==> src/rtl/umd_pkg.sv <==
// rtl/umd_pkg.sv - shared types and helpers for the mul/div sequencer
package umd_pkg;

    // Operation codes follow the M-extension funct3 field.
    typedef enum logic [2:0] {
        UMD_MUL    = 3'b000,
        UMD_MULH   = 3'b001,
        UMD_MULHSU = 3'b010,
        UMD_MULHU  = 3'b011,
        UMD_DIV    = 3'b100,
        UMD_DIVU   = 3'b101,
        UMD_REM    = 3'b110,
        UMD_REMU   = 3'b111
    } umd_op_e;

    typedef enum logic [2:0] {
        S_IDLE,
        S_MUL,
        S_DIV,
        S_FIX,
        S_DONE
    } umd_state_e;

    function automatic logic is_div(umd_op_e op);
        return op[2];
    endfunction

    // Iteration counter width: must hold WORD_SIZE itself (early-out preload of a zero dividend).
    function automatic int umd_cnt_width(int word_size);
        return $clog2(word_size) + 1;
    endfunction

endpackage

==> src/rtl/umd_div_step.sv <==
// rtl/umd_div_step.sv - one restoring shift-subtract division iteration
// Ports: rem/quo (current partial remainder and dividend/quotient shift register),
//        divisor, rem_next/quo_next (values after one iteration). Purely combinational.
module umd_div_step #(
    parameter int WORD_SIZE = 32
) (
    input  logic [WORD_SIZE-1:0] rem,
    input  logic [WORD_SIZE-1:0] quo,
    input  logic [WORD_SIZE-1:0] divisor,
    output logic [WORD_SIZE-1:0] rem_next,
    output logic [WORD_SIZE-1:0] quo_next
);

    logic [WORD_SIZE:0] shifted;
    logic [WORD_SIZE:0] diff;

    // rem < divisor always holds, so the shifted value fits in WORD_SIZE+1 bits.
    assign shifted = {rem, quo[WORD_SIZE-1]};
    assign diff    = shifted - {1'b0, divisor};

    always_comb begin
        if (!diff[WORD_SIZE]) begin
            rem_next = diff[WORD_SIZE-1:0];
            quo_next = {quo[WORD_SIZE-2:0], 1'b1};
        end else begin
            rem_next = shifted[WORD_SIZE-1:0];
            quo_next = {quo[WORD_SIZE-2:0], 1'b0};
        end
    end

endmodule

==> src/rtl/umd_seq.sv <==
// rtl/umd_seq.sv - multicycle mul/div sequencer with M-extension corner cases
// Ports: clk, rst_n (sync, active-low); valid_i/ready_o issue handshake with
//        operator_i, operand_a_i, operand_b_i; flush_i aborts; valid_o/ready_i
//        result handshake with result_o; busy_o while not idle.
// Optional macro UMD_SEQ_EARLY_OUT_EN: skip leading-zero iterations of the dividend.
module umd_seq
    import umd_pkg::*;
#(
    parameter int WORD_SIZE = 32
) (
    input  logic                 clk,
    input  logic                 rst_n,
    input  logic                 valid_i,
    output logic                 ready_o,
    input  logic [2:0]           operator_i,
    input  logic [WORD_SIZE-1:0] operand_a_i,
    input  logic [WORD_SIZE-1:0] operand_b_i,
    input  logic                 flush_i,
    output logic                 valid_o,
    input  logic                 ready_i,
    output logic [WORD_SIZE-1:0] result_o,
    output logic                 busy_o
);

    localparam int W     = WORD_SIZE;
    localparam int CNT_W = umd_cnt_width(WORD_SIZE);

    umd_state_e       state_q, state_d;
    umd_op_e          op_in, op_q;
    logic [W-1:0]     a_q, b_q, rem_q, res_q;
    logic [CNT_W-1:0] cnt_q;
    logic             neg_quo_q, neg_rem_q;

    logic             accept;
    logic             signed_div, a_neg, b_neg;
    logic [W-1:0]     abs_a, abs_b;
    logic             div_zero, div_ovf, corner;
    logic [W-1:0]     corner_res;
    logic [CNT_W-1:0] cnt_init;
    logic [W-1:0]     dividend_init;
    logic             dividend_done;

    assign op_in   = umd_op_e'(operator_i);
    assign ready_o = (state_q == S_IDLE) && !flush_i;
    assign accept  = valid_i && ready_o;
    assign valid_o = (state_q == S_DONE);
    assign busy_o  = (state_q != S_IDLE);
    assign result_o = res_q;

    // Divide operand preparation, evaluated on the issue-side inputs.
    assign signed_div = !operator_i[0];
    assign a_neg      = signed_div && operand_a_i[W-1];
    assign b_neg      = signed_div && operand_b_i[W-1];
    assign abs_a      = a_neg ? -operand_a_i : operand_a_i;
    assign abs_b      = b_neg ? -operand_b_i : operand_b_i;
    assign div_zero   = (operand_b_i == '0);
    assign div_ovf    = signed_div && (operand_a_i == {1'b1, {(W-1){1'b0}}}) && (operand_b_i == '1);
    assign corner     = div_zero || div_ovf;

    always_comb begin
        corner_res = '0;
        if (operator_i[1]) corner_res = div_zero ? operand_a_i : '0;
        else               corner_res = div_zero ? '1 : operand_a_i;
    end

`ifdef UMD_SEQ_EARLY_OUT_EN
    function automatic logic [CNT_W-1:0] lzc(input logic [W-1:0] v);
        lzc = CNT_W'(W);
        for (int i = 0; i < W; i++)
            if (v[i]) lzc = CNT_W'(W - 1 - i);
    endfunction

    // Leading zeros of the dividend can never produce quotient bits, so skip them.
    assign cnt_init      = lzc(abs_a);
    assign dividend_init = abs_a << cnt_init;
    assign dividend_done = (abs_a == '0);
`else
    assign cnt_init      = '0;
    assign dividend_init = abs_a;
    assign dividend_done = 1'b0;
`endif

    // Multiplier: extend each operand to 2W per its signedness; the low 2W bits
    // of the product are then correct for every combination.
    logic         a_sgn, b_sgn;
    logic [2*W-1:0] a_ext, b_ext, product;
    logic [W-1:0] mul_res;

    assign a_sgn   = (op_q == UMD_MULH) || (op_q == UMD_MULHSU);
    assign b_sgn   = (op_q == UMD_MULH);
    assign a_ext   = {{W{a_sgn && a_q[W-1]}}, a_q};
    assign b_ext   = {{W{b_sgn && b_q[W-1]}}, b_q};
    assign product = a_ext * b_ext;
    assign mul_res = (op_q == UMD_MUL) ? product[W-1:0] : product[2*W-1:W];

    // Divider datapath: a_q doubles as the dividend/quotient shift register.
    logic [W-1:0] rem_nx, quo_nx, quo_fix, rem_fix;

    umd_div_step #(.WORD_SIZE(W)) u_div_step (
        .rem      (rem_q),
        .quo      (a_q),
        .divisor  (b_q),
        .rem_next (rem_nx),
        .quo_next (quo_nx)
    );

    assign quo_fix = neg_quo_q ? -a_q : a_q;
    assign rem_fix = neg_rem_q ? -rem_q : rem_q;

    always_comb begin
        state_d = state_q;
        case (state_q)
            S_IDLE: begin
                if (accept) begin
                    if (!is_div(op_in))  state_d = S_MUL;
                    else if (corner)     state_d = S_DONE;
                    else if (dividend_done) state_d = S_FIX;
                    else                 state_d = S_DIV;
                end
            end
            S_MUL:  state_d = S_DONE;
            S_DIV:  if (cnt_q == CNT_W'(W - 1)) state_d = S_FIX;
            S_FIX:  state_d = S_DONE;
            S_DONE: if (ready_i) state_d = S_IDLE;
            default: state_d = S_IDLE;
        endcase
        if (flush_i) state_d = S_IDLE;
    end

    always_ff @(posedge clk) begin
        if (!rst_n) begin
            state_q   <= S_IDLE;
            op_q      <= UMD_MUL;
            a_q       <= '0;
            b_q       <= '0;
            rem_q     <= '0;
            res_q     <= '0;
            cnt_q     <= '0;
            neg_quo_q <= 1'b0;
            neg_rem_q <= 1'b0;
        end else begin
            state_q <= state_d;
            case (state_q)
                S_IDLE: begin
                    if (accept) begin
                        op_q      <= op_in;
                        rem_q     <= '0;
                        cnt_q     <= cnt_init;
                        neg_quo_q <= a_neg ^ b_neg;
                        neg_rem_q <= a_neg;
                        if (is_div(op_in)) begin
                            a_q <= dividend_init;
                            b_q <= abs_b;
                            if (corner) res_q <= corner_res;
                        end else begin
                            a_q <= operand_a_i;
                            b_q <= operand_b_i;
                        end
                    end
                end
                S_MUL: if (!flush_i) res_q <= mul_res;
                S_DIV: begin
                    rem_q <= rem_nx;
                    a_q   <= quo_nx;
                    cnt_q <= cnt_q + 1'b1;
                end
                S_FIX: if (!flush_i) res_q <= op_q[1] ? rem_fix : quo_fix;
                default: ;
            endcase
        end
    end

endmodule
==> config.mk <==
export PLATFORM = ihp-sg13g2
export DESIGN_NAME = umd_seq
export DESIGN_NICKNAME = d
export VERILOG_FILES = /design/src/rtl/umd_pkg.sv /design/src/rtl/umd_div_step.sv /design/src/rtl/umd_seq.sv
export SDC_FILE = /design/constraint.sdc
export NUM_CORES = 2
export LEC_CHECK = 0
export BUFFER_PORTS_ARGS = -buffer_cell sg13g2_buf_2
export CAP_MARGIN = 40
export CORE_MARGIN = 20
export CORE_UTILIZATION = 40
export CTS_BUF_LIST = sg13g2_buf_16
export DETAILED_ROUTE_END_ITERATION = 12
export SYNTH_ARGS = -nofsm -noshare
export SYNTH_HDL_FRONTEND = slang
export SYNTH_HIERARCHICAL = 1
export SYNTH_SLANG_ARGS = --single-unit
==> constraint.sdc <==
create_clock -name clk -period 4.45 [get_ports clk]
set_input_delay 0.89 -clock clk [delete_from_list [all_inputs] [get_ports clk]]
set_output_delay 0.89 -clock clk [all_outputs]
set_load 0.005 [all_outputs]
==> run summary <==
The flow ran to the end, but the final reports show violations. The checks that failed: fanout limit, setup timing. The endpoint identified for the worst register-to-register timing path is result_o[28]. For this run, the total global-route usage over all layers was measured as 0.1274. The number of buffers inserted for hold repair after clock tree synthesis came out at 0. TritonCTS built the clock tree. Summed over all nets, wire length on Metal3 after detailed routing comes to 174900 um.

The die is 615.7 um tall. In the final routing, the length of wire on Metal2 measures 174600 um. Once layout is done, the placed cells without fillers occupy 163100 um^2.

The most common cell after layout, fill and taps aside is sg13g2_buf_1. The routed wire length is 392100 um. The post-detailed-placement cell area came out at 156100 um^2. The post-layout minimum cycle time came out at 5450 ps.

Setup repair after global routing could not meet its margin everywhere. The pin count of the biggest net entering global routing is 17. The slew at the pin closest to its max-slew limit came out at 725.4 ps. The number of pins exceeding their max-slew limit in the final report was 0. The number of library cell types mapped by synthesis is 43. The launch instance of the worst min-delay path is result_o[8].

The post-synthesis instance area came out at 132600 um^2. The number of cells on the worst hold path is 2. The detailed-routed wire length on Metal4 is 40380 um. Among all flip-flop cells after synthesis, the most frequent one is sg13g2_dfrbpq_1. The top cell types in the final layout, fill and taps aside, are sg13g2_buf_1 (4052), sg13g2_nand2_1 (1919), sg13g2_xnor2_1 (1764). The flop-to-flop setup slack came out at -1000 ps. The data arrival time at the worst-slack endpoint came out at 5650 ps. In this run the clock root is driven by a sg13g2_buf_16. By instance count, the cell type seen most on the critical path is sg13g2_o21ai_1. The worst-case setup slack after placement is -1135 ps. The max-fanout violation count came out at 1. VDD sags by at most 5.559 mV.

The floorplan die area came out at 379100 um^2. The detailed-router iteration count before antenna repair came out at 5. The source-to-sink clock delay at the later pin of the worst-skew pair came out at 330 ps. The final core utilization is 0.4966. The number of antenna violations at the first check in global routing is 6.

The critical path required time came out at 4650 ps. The tap cell count is 0. The net count of the finished layout is 16010. The average routed wire per standard cell is 24.58 um. The number of cell instances on the worst register-to-register path came out at 41. The number of buffers inserted during clock tree synthesis is 49.

The maximum fanout along the worst path came out at 6. CTS saw 142 sinks. The part of the cycle the worst path needs came out at 1.225.

The number of global-route vias before repair came out at 85670. The count of final hold-check violations is 0. The first-pass GRT wire length is 578600 um. The floorplan has 151 rows. The slowest stage of the critical path is the sg13g2_dfrbpq_2 cell. The die is 615.7 um wide. The startpoint of the worst-slack reg-to-reg timing path is b_q[6]. STA classifies the critical path endpoint as a flop.

The post-synthesis instance total came out at 12180. Clock skew on the completed layout was measured at 28.60 ps. The fraction of final layout cells sized beyond drive strength 1 came out at 0.08895. The number of setup violations in the final report is 32.

The number of I/O pins is 107. The final weighted congestion of routability-driven global placement is 0.5583. The achievable frequency is 183.5 MHz. The worst setup path is of the reg -> reg kind. The number of warnings reported in the yosys synthesis log came out at 4. The post-synthesis average cell area came out at 10.88 um^2. The worst setup path is launched from a flop.

Summed over all cells, the static leakage comes to 11120 nW. The number of remaining DRC errors came out at 0. The H-tree was split into 5 levels.

The power per unit of standard cell area came out at 61.89 nW/um^2. The largest stage delay on the critical path came out at 260 ps. The count of fill cells added during filler insertion is 20800.

The region available for standard cell placement spans 328500 um^2. The worst hold path terminates at result_o[8]. Headroom to the max-slew limit came out at 0.7107. The number of nets with antenna violations after detailed routing came out at 0. The sequential element share of the synthesized area came out at 0.05248. After detailed routing, the number of vias per cell comes to 5.871. The tightest min-delay check is of the reg -> reg type.

The slack of the critical path came out at -1000 ps. The HPWL reported at the end of detailed placement came out at 333900 um. Global routing finished with a remaining overflow of 0.

The total of flip-flops plus latches after synthesis is 142. For this block, the via count after detailed routing is 93670. For this block, the initial DRC count from the detailed router was 6508. The clock input transition at the sequential cells of the worst setup and hold paths is 20 ps. The number of input and output port buffers inserted is 106. The number of violations of the max-capacitance limit came out at 0.

The largest buffer count on any clock path came out at 3. For this configuration, the core starts out at a cell density of 0.4036. The layout overhead on the synthesized area came out at 23.06%.
==> metrics by stage <==
stage / power [mW] / hold WS, ps / cells / TNS (ps)
2_1_floorplan: 5.330 / 285.5 / 12320 / -336.3
3_3_place_gp: 7.305 / 298.0 / 15500 / -18080
3_5_place_dp: 7.379 / 300.6 / 15510 / -27950
4_1_cts: 9.837 / 303.5 / 15830 / -15330
5_1_grt: 10.62 / 316.8 / 15950 / -31850
6_report: 10.10 / 302.6 / 15950 / -22210
==> metal layers <==
layer,vias to the layer above,global-route usage,part of all wire
Metal5,-,0.002016,0.0058
Metal4,134,0.01769,0.10
Metal3,4280,0.2103,0.45
Metal2,41740,0.2875,0.45
Metal1,47520,-,-
==> cells by family after synthesis <==
kind of cell / Yosys count / synth area share
simple gates: 5146 / 0.3293
compound gates: 2680 / 0.2004
xor+xnor: 2356 / 0.2580
buf+inv: 1798 / 0.1516
flops: 142 / 0.05248
mux: 59 / 0.008226
other cells: 1 / 0.00005475
==> final cells by class <==
type / instances / area, um^2 / area share
antenna: 1 / 5.443 / 0.00003336
clock buffer: 49 / 2223 / 0.01362
clock inverter: 15 / 81.65 / 0.0005005
inverter: 268 / 1471 / 0.009020
multi-input combinational: 10240 / 106500 / 0.6530
sequential: 142 / 7000 / 0.04291
tie: 142 / 1031 / 0.006317
timing repair buffer: 5095 / 44800 / 0.2746
==> Yosys cell counts, drive strengths merged (22+ instances only) <==
cell / instances / area, um^2
nand2: 1994 / 14570
xnor2: 1764 / 25600
buf: 1530 / 18630
o21ai: 1152 / 10450
a21oi: 866 / 8036
nor2: 853 / 6213
xor2: 592 / 8593
and2: 335 / 3039
nand3: 306 / 2776
nand4: 303 / 3299
a22oi: 286 / 3103
nor3: 282 / 2616
a21o: 271 / 3449
inv: 268 / 1470
nand2b: 254 / 2310
or2: 254 / 2306
nor2b: 180 / 1640
dfrbpq: 142 / 6956
nor4: 108 / 1252
a221oi: 105 / 1524
and3: 93 / 1181
or3: 74 / 941.7
mux2: 58 / 1052
nand3b: 47 / 596.9
and4: 41 / 595.1
or4: 22 / 319.3
==> worst max-delay path, delay by kind of cell (launching register included) <==
family / cells / cell delay [ps]
AOI/OAI and AO/OA: 19 / 2350
and+or+nand+nor: 8 / 1030
buffers and inverters: 8 / 910
xor gates and xnor gates: 6 / 810
DFF: 1 / 260
==> worst max path at each step <==
stage | startpoint | end | slack (ps)
after floorplan | b_q[18] | result_o[28] | -170
after global placement | a_q[6] | result_o[30] | -820
after detailed placement | a_q[8] | result_o[28] | -1130
after CTS | b_q[3] | result_o[28] | -650
after global routing | b_q[0] | result_o[28] | -1320
final | b_q[6] | result_o[28] | -1000
==> state kept, by name, summed over array words and instances, names as in the netlist <==
signal     count
a_q           32
state_q        3
b_q           32
op_q           3
neg_rem_q      1
result_o      32
cnt_q          6
rem_q         32
neg_quo_q      1
==> timing repair <==
item,4_1_cts,5_1_grt
resized for setup,181,187
endpoints found under the setup margin,32,32
pin swaps,329,353
setup buffers,264,162
==> report_power, final <==
group          internal (mW)  total, mW  switching (mW)
clock                   1.61       2.28           0.662
combinational           2.64       6.00            3.35
sequential              1.79       1.82          0.0370
total                   6.04       10.1            4.05
Note: power is estimated with default switching activity, not from simulation.
